--- src/rtl/tight_acc_mm_ctrl.sv ---
// Command sequencer between the tight accelerator command/response port and an NxN matrix-multiply engine.
// Optional STATUS opcode (5) is compiled in when TIGHT_ACC_MM_CTRL_STATUS_EN is defined.
`timescale 1ns/1ps
module tight_acc_mm_ctrl #(
  parameter int N  = 10,
  parameter int DW = 64,
  parameter int AW = $clog2(N*N)
) (
  input  logic          clk,
  input  logic          rst_n,
  input  logic          cmd_val,
  output logic          busy,
  input  logic [5:0]    cmd_opcode,
  input  logic [DW-1:0] cmd_config_data,
  output logic          resp_val,
  input  logic          resp_rdy,
  output logic [DW-1:0] resp_data,
  output logic          a_wr_en,
  output logic          b_wr_en,
  output logic [AW-1:0] wr_addr,
  output logic [DW-1:0] wr_data,
  output logic          eng_start,
  input  logic          eng_done,
  output logic          rd_en,
  output logic [AW-1:0] rd_addr,
  input  logic [DW-1:0] rd_data
);

  localparam logic [2:0] S_IDLE    = 3'd0;
  localparam logic [2:0] S_RUN     = 3'd1;
  localparam logic [2:0] S_RD_REQ  = 3'd2;
  localparam logic [2:0] S_RD_WAIT = 3'd3;
  localparam logic [2:0] S_RESP    = 3'd4;

  localparam logic [5:0] OP_MULT   = 6'd1;
  localparam logic [5:0] OP_FILLA  = 6'd2;
  localparam logic [5:0] OP_FILLB  = 6'd3;
  localparam logic [5:0] OP_READ   = 6'd4;
  localparam logic [5:0] OP_STATUS = 6'd5;

  localparam logic [AW-1:0] LAST_IDX = AW'(N*N-1);

  logic [2:0]    r_state;
  logic [AW-1:0] r_a_ptr, r_b_ptr, r_r_ptr;
  logic          r_a_full, r_b_full, r_res_valid;
  logic          r_stream;
  logic          r_resp_val, r_a_wr_en, r_b_wr_en, r_eng_start, r_rd_en;
  logic [DW-1:0] r_resp_data, r_wr_data;
  logic [AW-1:0] r_wr_addr, r_rd_addr;
  logic          w_accept;

  assign w_accept  = cmd_val && (r_state == S_IDLE);
  assign busy      = (r_state != S_IDLE);
  assign resp_val  = r_resp_val;
  assign resp_data = r_resp_data;
  assign a_wr_en   = r_a_wr_en;
  assign b_wr_en   = r_b_wr_en;
  assign wr_addr   = r_wr_addr;
  assign wr_data   = r_wr_data;
  assign eng_start = r_eng_start;
  assign rd_en     = r_rd_en;
  assign rd_addr   = r_rd_addr;

  // Command decode, operand streaming, engine sequencing and response handshake.
  always_ff @(posedge clk or negedge rst_n) begin
    if (!rst_n) begin
      r_state     <= S_IDLE;
      r_a_ptr     <= '0;
      r_b_ptr     <= '0;
      r_r_ptr     <= '0;
      r_a_full    <= 1'b0;
      r_b_full    <= 1'b0;
      r_res_valid <= 1'b0;
      r_stream    <= 1'b0;
      r_resp_val  <= 1'b0;
      r_resp_data <= '0;
      r_a_wr_en   <= 1'b0;
      r_b_wr_en   <= 1'b0;
      r_wr_addr   <= '0;
      r_wr_data   <= '0;
      r_eng_start <= 1'b0;
      r_rd_en     <= 1'b0;
      r_rd_addr   <= '0;
    end else begin
      r_a_wr_en   <= 1'b0;
      r_b_wr_en   <= 1'b0;
      r_eng_start <= 1'b0;
      r_rd_en     <= 1'b0;
      case (r_state)
        S_IDLE: begin
          if (w_accept) begin
            case (cmd_opcode)
              OP_FILLA: begin
                r_a_wr_en <= 1'b1;
                r_wr_addr <= r_a_ptr;
                r_wr_data <= cmd_config_data;
                if (r_a_ptr == LAST_IDX) begin
                  r_a_ptr  <= '0;
                  r_a_full <= 1'b1;
                end else begin
                  r_a_ptr <= r_a_ptr + AW'(1);
                end
              end
              OP_FILLB: begin
                r_b_wr_en <= 1'b1;
                r_wr_addr <= r_b_ptr;
                r_wr_data <= cmd_config_data;
                if (r_b_ptr == LAST_IDX) begin
                  r_b_ptr  <= '0;
                  r_b_full <= 1'b1;
                end else begin
                  r_b_ptr <= r_b_ptr + AW'(1);
                end
              end
              OP_MULT: begin
                if (r_a_full && r_b_full) begin
                  r_eng_start <= 1'b1;
                  r_res_valid <= 1'b0;
                  r_state     <= S_RUN;
                end else begin
                  r_resp_val  <= 1'b1;
                  r_resp_data <= '1;
                  r_state     <= S_RESP;
                end
              end
              OP_READ: begin
                if (r_res_valid) begin
                  r_r_ptr   <= '0;
                  r_stream  <= 1'b1;
                  r_rd_en   <= 1'b1;
                  r_rd_addr <= '0;
                  r_state   <= S_RD_REQ;
                end else begin
                  r_resp_val  <= 1'b1;
                  r_resp_data <= '1;
                  r_state     <= S_RESP;
                end
              end
`ifdef TIGHT_ACC_MM_CTRL_STATUS_EN
              OP_STATUS: begin
                r_resp_val  <= 1'b1;
                r_resp_data <= DW'({8'(r_a_ptr), 8'(r_b_ptr), 5'b0, r_a_full, r_b_full, r_res_valid});
                r_state     <= S_RESP;
              end
`endif
              default: begin
              end
            endcase
          end
        end
        S_RUN: begin
          // The start cycle itself cannot signal completion; a level-style done is only honoured afterwards.
          if (!r_eng_start && eng_done) begin
            r_state     <= S_IDLE;
            r_res_valid <= 1'b1;
            r_a_full    <= 1'b0;
            r_b_full    <= 1'b0;
            r_a_ptr     <= '0;
            r_b_ptr     <= '0;
          end
        end
        S_RD_REQ: r_state <= S_RD_WAIT;
        S_RD_WAIT: begin
          r_resp_data <= rd_data;
          r_resp_val  <= 1'b1;
          r_state     <= S_RESP;
        end
        S_RESP: begin
          if (resp_rdy) begin
            r_resp_val <= 1'b0;
            if (r_stream && (r_r_ptr != LAST_IDX)) begin
              r_r_ptr   <= r_r_ptr + AW'(1);
              r_rd_en   <= 1'b1;
              r_rd_addr <= r_r_ptr + AW'(1);
              r_state   <= S_RD_REQ;
            end else begin
              if (r_stream) begin
                r_res_valid <= 1'b0;
              end
              r_stream <= 1'b0;
              r_state  <= S_IDLE;
            end
          end
        end
        default: r_state <= S_IDLE;
      endcase
    end
  end

endmodule

--- config.mk ---
export PLATFORM = asap7
export DESIGN_NAME = tight_acc_mm_ctrl
export DESIGN_NICKNAME = d
export VERILOG_FILES = /design/src/rtl/tight_acc_mm_ctrl.sv
export SDC_FILE = /design/constraint.sdc
export NUM_CORES = 1
export LEC_CHECK = 0
export ABC_AREA = 1
export BUFFER_PORTS_ARGS = -buffer_cell BUFx2_ASAP7_75t_R
export CORE_ASPECT_RATIO = 1.2
export CORE_MARGIN = 1
export CORE_UTILIZATION = 57
export CORNER = WC
export CTS_CLUSTER_DIAMETER = 40
export DETAILED_ROUTE_END_ITERATION = 8
export GPL_TIMING_DRIVEN = 0
export HOLD_SLACK_MARGIN = 6.0
export PLACE_DENSITY = 0.91
export SYNTH_ARGS = -nofsm -noshare
export SYNTH_HDL_FRONTEND = slang
export SYNTH_SLANG_ARGS = --single-unit
--- constraint.sdc ---
# times in ps, capacitances in fF
create_clock -name clk -period 1208 [get_ports clk]
set_clock_uncertainty 10 [all_clocks]
set_input_delay 181.2 -clock clk [delete_from_list [all_inputs] [get_ports clk]]
set_output_delay 181.2 -clock clk [all_outputs]
set_load 10 [all_outputs]
## Word-level counts from Yosys, hierarchy flattened

Cells that the tools add are included.
Widths: inputs -> output; s select.

- Bits in registers: 168
- Bits of input ports: 139
- Word-level logic and storage cells: 147

- Add/subtract/negate cells: 3
- Eq/ne operators: 28
- Mux-type cells: 74
- Reductions and logical operators: 26

Operators with widths:

| cell | number |
|---|---|
| $pmux 64 s2 | 2 |
| $mux 64 | 3 |
| $mux 7 | 12 |
| $pmux 7 s2 | 4 |
| $mux 1 | 38 |
| $add 7x1->7 const B | 3 |
| $reduce_and 6->1 | 3 |
| $mux 3 | 5 |
| $pmux 3 s5 | 1 |
| $reduce_and 5->1 | 3 |
| $eq 7x7->1 const B | 2 |
| $ne 2x1->1 const B | 7 |
| $ne 2x2->1 const B | 7 |
| $eq 6x2->1 const B | 2 |
| $reduce_and 4->1 | 3 |
| $pmux 1 s2 | 5 |
| $reduce_bool 3->1 | 3 |
| $reduce_and 8->1 | 1 |
| $reduce_bool 2->1 | 4 |
| $ne 7x7->1 const B | 1 |
| $eq 3x2->1 const B | 2 |
| $eq 6x1->1 const B | 1 |
| $eq 6x3->1 const B | 1 |
| $ne 3x3->1 const B | 2 |
| other kinds (11) | 16 |

## Depth between registers and ports, before layout

Gate-level depths: netlist of run 1.

- Depth after elaboration: 5
- Depth in mapped cells: 11
- Gate-level depth less buffers: 8

## Worst setup path before layout of run 1

OpenSTA, ideal clock, no wires.

- Path type: input-to-reg
- Start: input port cmd_opcode[2]
- End: register r_wr_addr[0], in the netlist wr_addr[0]
- Setup time: 34.8 ps
- Arrival time: 487.4 ps
- Data required time: 1163.2 ps
- Setup slack: 675.9 ps
- Cell stages on the path: 7
- Path buffers: 2
- Cells stage by stage: INVx1 -> AND3x1 -> NAND2x2 -> AOI21x1 -> BUFx3 -> BUFx2 -> AO21x1

- Cells in the longest elaborated chain, start to end: 3
- Elaborated cells on any way between the ends: 5
- Classes of those cells: eq/ne (2); mux (1); reduce/logical (2)

RTL lines:

| what | RTL line | text |
|---|---|---|
| start, declared | 13 | `input logic [5:0] cmd_opcode,` |
| $eq 6x2->1 | 92 | `case (cmd_opcode)` |
| $reduce_bool 2->1 (no line) | -- |  |
| $reduce_and 3->1 (no line) | -- |  |
| end signal, assigned | 95 | `r_wr_addr <= r_a_ptr;` |
| end signal, assigned | 106 | `r_wr_addr <= r_b_ptr;` |
| end, declared | 49 | `logic [AW-1:0] r_wr_addr, r_rd_addr;` |

Several ways; a longest one is shown, not always the timed one.
A chain may end at the register's enable or synchronous reset.

## Worst setup path after layout of run 1

- Start: register r_state[1]
- End: output port busy

- Cells in the longest elaborated chain, start to end: 1

RTL lines:

| what | RTL line | text |
|---|---|---|
| start, declared | 43 | `logic [2:0] r_state;` |
| start signal, assigned | 67 | `r_state <= S_IDLE;` |
| start signal, assigned | 119 | `r_state <= S_RUN;` |
| start signal, assigned | 123 | `r_state <= S_RESP;` |
| $reduce_bool 3->1 | 53 | `assign busy = (r_state != S_IDLE);` |
| end, declared | 12 | `output logic busy,` |

No other way between the ends.

==> flow_metrics.tcl, run 1 <==
set metrics [dict create \
    status "finished, final reports clean" \
    grt_usage 0.120 \
    synth_area_leaders "DFFASRHQNx1 (52%), NOR2x1 (12%), AOI21x1 (7.5%)" \
    synth.avg_cell_area_sq_um 0.142 \
    slowest_stage "DFFASRHQNx1" \
    grt_overflow 0 \
    ctsHtreeMaxLevel 4 \
    synth_area_sq_um 122 \
    ios 287 \
    post-route-drc-count 0 \
    drt_pass1_iterations 4 \
    viasPerCell 6.19 \
    ctsResizeCount 0 \
    end_kind "primary output" \
    critPathKind "reg -> out" \
    rsz0062_at_grt "no" \
    core_area_sq_um 208 \
    die_width_um 15.3 \
    ctsHoldBuffers 0 \
    arrival_ps 486 \
    fin_crit_sh 0.560 \
    postCtsSetupBuffers 0 \
    finalSetupTns_ps 0 \
    synth.most_common_cell "INVx1" \
    drive_above_1_share 0.291 \
    grt_pass1_vias 8750 \
    hold_violations 0 \
    powerDensity_nw_per_um2 4240 \
    grt_max_degree 76 \
    row_count 58 \
    final_max_slew_viol_count 0 \
    tightest_slew_ps 170 \
    yosys.area.top_type_share 0.523 \
    slew-limit-headroom 0.469 \
    cts_tree "done" \
    setup-violations-final 0 \
    cts.sinks 168 \
    yosys_register_bits 168 \
    gp_congestion 0.597 \
    grt_first_pass_wirelength_um 4250 \
    root_buffer "BUFx4" \
    vias 9048 \
    synth.top_cells.by_count "INVx1 (180), DFFASRHQNx1 (168), NOR2x1 (164)" \
    synth_cell_type_count 27 \
    leakage_nw 1580 \
    start_util 0.585 \
    port_buffers 286 \
    slowest_delay_ps 134 \
    post-route-min-period_ps 677 \
    dp_hpwl_um 2150 \
    power_w 0.000678 \
    start_kind "register" \
    drt_iter0_drc 188 \
    required_ps 1017 \
    antenna_cells 0 \
    yosysSeqAreaShare 0.523 \
    die_h_um 18.0 \
    cap_violations 0 \
    synthCells 858 \
    cts_buffer_depth 2 \
    ys_warn_count 1 \
    ant_nets 0 \
    crit_family "flip-flops" \
    path_clk_slew_ps 28 \
    layout.nets 1471 \
    cts_made_buffers 17 \
    cp_max_fo 10 \
    irDropWorstVdd_mv 1.64 \
    synth_top_cell_by_area "DFFASRHQNx1" \
    critical_path.cell_chain "NAND2x2 > NOR2x2 > BUFx6f > INVx2 > BUFx2" \
    wl_um 2710 \
    max_clock_freq_ghz 1.48 \
    areaGrowthSynthToFinish_pct 31.3 \
    synth_ff_type "DFFASRHQNx1" \
    wl_per_cell_um 1.85 \
    design.die.area_sq_um 276 \
    crit_buf_inv 3 \
    hp-class "in -> async" \
    synthArstFlopShare 1.00 \
    insertion_delay_ps 126 \
]
-- path summary, 6_finish.rpt --
| kind | endpoint | startpoint | depth (start not counted) | slack, ps |
|---|---|---|---|---|
| min in group clk | resp_data[1] | rd_data[1] | 3 | 72 |
| worst min-delay path | wr_data[26] | rst_n | 1 | 45 |
| worst max register to register | resp_data[31] | r_state[1] | 10 | 668 |
| worst min register to register | resp_data[6] | resp_data[6] | 1 | 73 |
| worst max-delay path | busy | r_state[1] | 5 | 531 |
| max in group asynchronous | resp_data[50] | rst_n | 2 | 999 |
-- flip-flops by register name, indices dropped and copies added, names as in the netlist --
register and cells:
r_a_ptr 7, a_wr_en 1, resp_val 1, r_b_ptr 7, r_state 3, eng_start 1, r_res_valid 1, wr_addr 7
r_b_full 1, b_wr_en 1, resp_data 64, rd_addr 7, r_stream 1, rd_en 1, wr_data 64, r_a_full 1
-- through the flow --
stage / hold slack [ps] / instances / worst slack (ps) / area, sq um / util
floorplan: 70.7 / 1025 / 676 / 129 / -
global placement: 72.8 / 1427 / 489 / 153 / 0.737
detailed placement: 73.8 / 1429 / 582 / 154 / 0.742
CTS: 46.1 / 1461 / 531 / 160 / 0.769
global route: 38.7 / 1461 / 516 / 160 / 0.769
finish: 45.2 / 1461 / 531 / 160 / 0.769
-- cell usage in the layout, fill, tap and decap left out, types with 4 or more instances in the layout --
cell / instances
OR3x1: 5
BUFx10: 17
AND2x2: 12
AOI21x1: 78
NOR2x1: 164
AND3x1: 6
TIEHIx1: 168
OAI21x1: 35
OA21x2: 11
NAND2x1: 44
AO21x1: 85
DFFASRHQNx1: 168
INVx1: 180
NAND2x2: 4
BUFx6f: 8
NOR3x1: 9
NAND3x1: 5
BUFx2: 312
-- report_power, final --
group	internal [W]	switching (W)	leakage, nW
clock network	0.0000550	0.0000533	98.7
logic	0.000104	0.000243	1030
registers	0.000188	0.0000338	452
total	0.000346	0.000330	1580
-- cells by family (layout without fill, tap and decap cells) --
kind of cell,count (synthesis),after routing,share of synthesized area
AND/OR/NAND/NOR,254,254,0.196
other,1,168,0.000359
flip-flops,168,168,0.523
AO/OA/AOI/OAI,214,214,0.185
XOR/XNOR,3,3,0.00395
buffers and inverters,218,538,0.0923
-- area by class of cell --
cell class / count / area, sq um
tie: 168 / 7.35
multi-input combinational: 471 / 46.8
inverter: 182 / 7.99
timing repair buffer: 288 / 21.8
buffer: 36 / 3.25
fill: 999 / 48.1
tap: 116 / 3.38
clock buffer: 20 / 3.72
clock inverter: 12 / 1.94
sequential: 168 / 63.7
-- layer usage --
metal  part of all wire  wire length (um)  track usage
M7                    0                 0            0
M6                    0                 0            0
M5                 0.10               272       0.0689
M4                 0.12               327       0.0372
M3                 0.49              1330        0.243
M2                 0.29               782        0.246
(Power assumes the default switching activity.)
==> run 2, diff against run 1 <==
--- a/config.mk
+++ b/config.mk
@@ -9,13 +9,13 @@
 export BUFFER_PORTS_ARGS = -buffer_cell BUFx2_ASAP7_75t_R
 export CORE_ASPECT_RATIO = 1.2
 export CORE_MARGIN = 1
-export CORE_UTILIZATION = 57
+export CORE_UTILIZATION = 53
 export CORNER = WC
 export CTS_CLUSTER_DIAMETER = 40
 export DETAILED_ROUTE_END_ITERATION = 8
 export GPL_TIMING_DRIVEN = 0
 export HOLD_SLACK_MARGIN = 6.0
-export PLACE_DENSITY = 0.91
+export PLACE_DENSITY = 0.86
 export SYNTH_ARGS = -nofsm -noshare
 export SYNTH_HDL_FRONTEND = slang
 export SYNTH_SLANG_ARGS = --single-unit
==> constraint.sdc (replaced) <==
# times in ps, capacitances in fF
create_clock -name clk -period 694 [get_ports clk]
set_clock_uncertainty 10 [all_clocks]
set_input_delay 104.1 -clock clk [delete_from_list [all_inputs] [get_ports clk]]
set_output_delay 104.1 -clock clk [all_outputs]
set_load 10 [all_outputs]
==> run 2 against run 1 <==
  * Sequential power increased by 74%
  * Die area increased by 6.6%
  * Final area increased by 5.5%
  * Core utilization decreased by 2.5 points
  * Highest routed layer unchanged
==> flow_metrics.tcl, run 2 (synthesized netlist as in run 1, its figures left out) <==
set metrics [dict create \
    power_w 0.00118 \
    power_frac_clock 0.150 \
    insertion_delay_ps 127 \
    post-route-drc-count 0 \
    antenna_cells 0 \
    grt_max_degree 73 \
    drt_iter0_drc 131 \
    cap_violations 0 \
    max_clock_freq_ghz 1.67 \
    areaGrowthSynthToFinish_pct 38.6 \
    leakage_nw 1690 \
    vias 9860 \
    final_cell_area_sq_um 169 \
    net-switching-power_w 0.000574 \
    die_h_um 18.6 \
    start_kind "register" \
    final_util 0.744 \
    drt_pass1_iterations 4 \
    cts_buffer_depth 2 \
    critPathKind "reg -> out" \
    grt_overflow 0 \
    path_clk_slew_ps 26 \
    hold_violations 0 \
    tightest_slew_ps 251 \
    final_common_cell "BUFx2" \
    pwr-share-seq 0.327 \
    hp-class "in -> async" \
    layout.nets 1603 \
    wl_per_cell_um 1.88 \
    viasPerCell 6.17 \
    powerDensity_nw_per_um2 7010 \
    ctsHtreeMaxLevel 4 \
    ant_nets 0 \
    cp_max_fo 10 \
    ios 287 \
    gp_congestion 0.568 \
    irDropWorstVdd_mv 2.78 \
    status "finished, final reports clean" \
    p_sw_frac 0.485 \
    rsz0062_at_grt "no" \
    grt_first_pass_wirelength_um 4680 \
    drive_above_1_share 0.354 \
    final_cell_mix "BUFx2 (442), INVx1 (180), DFFASRHQNx1 (168), TIEHIx1 (168), NOR2x1 (164)" \
    combPwrFrac 0.522 \
    root_buffer "BUFx4" \
    wl_um 3000 \
    slew-limit-headroom 0.215 \
    start_util 0.537 \
    die_width_um 15.8 \
    design.die.area_sq_um 295 \
    row_count 61 \
    dp_hpwl_um 2170 \
    holdWs_ps 18.2 \
    post-route-min-period_ps 598 \
    cts.sinks 168 \
    placed_area_sq_um 154 \
    cts_made_buffers 17 \
    core_area_sq_um 227 \
    required_ps 580 \
    fin_crit_sh 0.861 \
    cts_tree "done" \
    arrival_ps 484 \
    grt_pass1_vias 9423 \
    port_buffers 286 \
    final_max_slew_viol_count 0 \
    finalSetupTns_ps 0 \
    grt_usage 0.125 \
    internal_power_w 0.000608 \
    end_kind "primary output" \
    setup-violations-final 0 \
]
==> run 2: worst max-delay path: stages, from the launching register on <==
cell and delay, ps:
DFFASRHQNx1 134, NAND2x2 61, NOR2x2 39, BUFx6f 43, INVx2 18, BUFx2 59
==> run 2: worst paths after layout <==
check                      cells after the start           from  slack, ps             to
max                                            5     r_state[1]         96           busy
min                                            3          rst_n         18    wr_data[15]
max reg2reg                                   10     r_state[1]        161  resp_data[25]
min reg2reg                                    1  resp_data[41]         73  resp_data[41]
max in group asynchronous                      4          rst_n        492    wr_data[12]
min in group clk                               4    rd_data[14]         23  resp_data[14]
==> run 2: power groups by stage <==
stage / combinational [W] / clock, W / sequential (W)
after floorplan: 0.000485 / 0 / 0.000383
after global placement: 0.000597 / 0 / 0.000391
after detailed placement: 0.000604 / 0 / 0.000390
after CTS: 0.000616 / 0.000179 / 0.000386
after global routing: 0.000637 / 0.000186 / 0.000392
final: 0.000618 / 0.000178 / 0.000387
==> run 2: metal layers <==
metal,track usage,wire length (um),vias up
M7,0,0,-
M6,0,0,0
M5,0.0563,238,0
M4,0.0347,351,231
M3,0.273,1550,795
M2,0.246,852,5180
M1,-,-,3654
==> run 2: area by class of cell <==
| cell class | instances | area, sq um |
|---|---|---|
| buffer | 36 | 3.25 |
| sequential | 168 | 63.7 |
| tap | 122 | 3.56 |
| clock buffer | 19 | 3.72 |
| tie | 168 | 7.35 |
| inverter | 182 | 7.99 |
| fill | 1021 | 58.1 |
| clock inverter | 11 | 0.919 |
| timing repair buffer | 420 | 31.4 |
| multi-input combinational | 471 | 46.8 |
==> run 2: stage by stage <==
stage	worst slack (ps)	instances
after floorplan	190	1025
after global placement	50.9	1433
after detailed placement	146	1435
after CTS	93.2	1596
after global routing	79.3	1597
final	96.2	1597
==> run 2: repair_timing <==
item | 4_1_cts | 5_1_grt
setup buffers | 0 | 0
hold buffers | 131 | 1
gates resized for setup | 0 | 0
endpoints found under the hold margin | 172 | 1
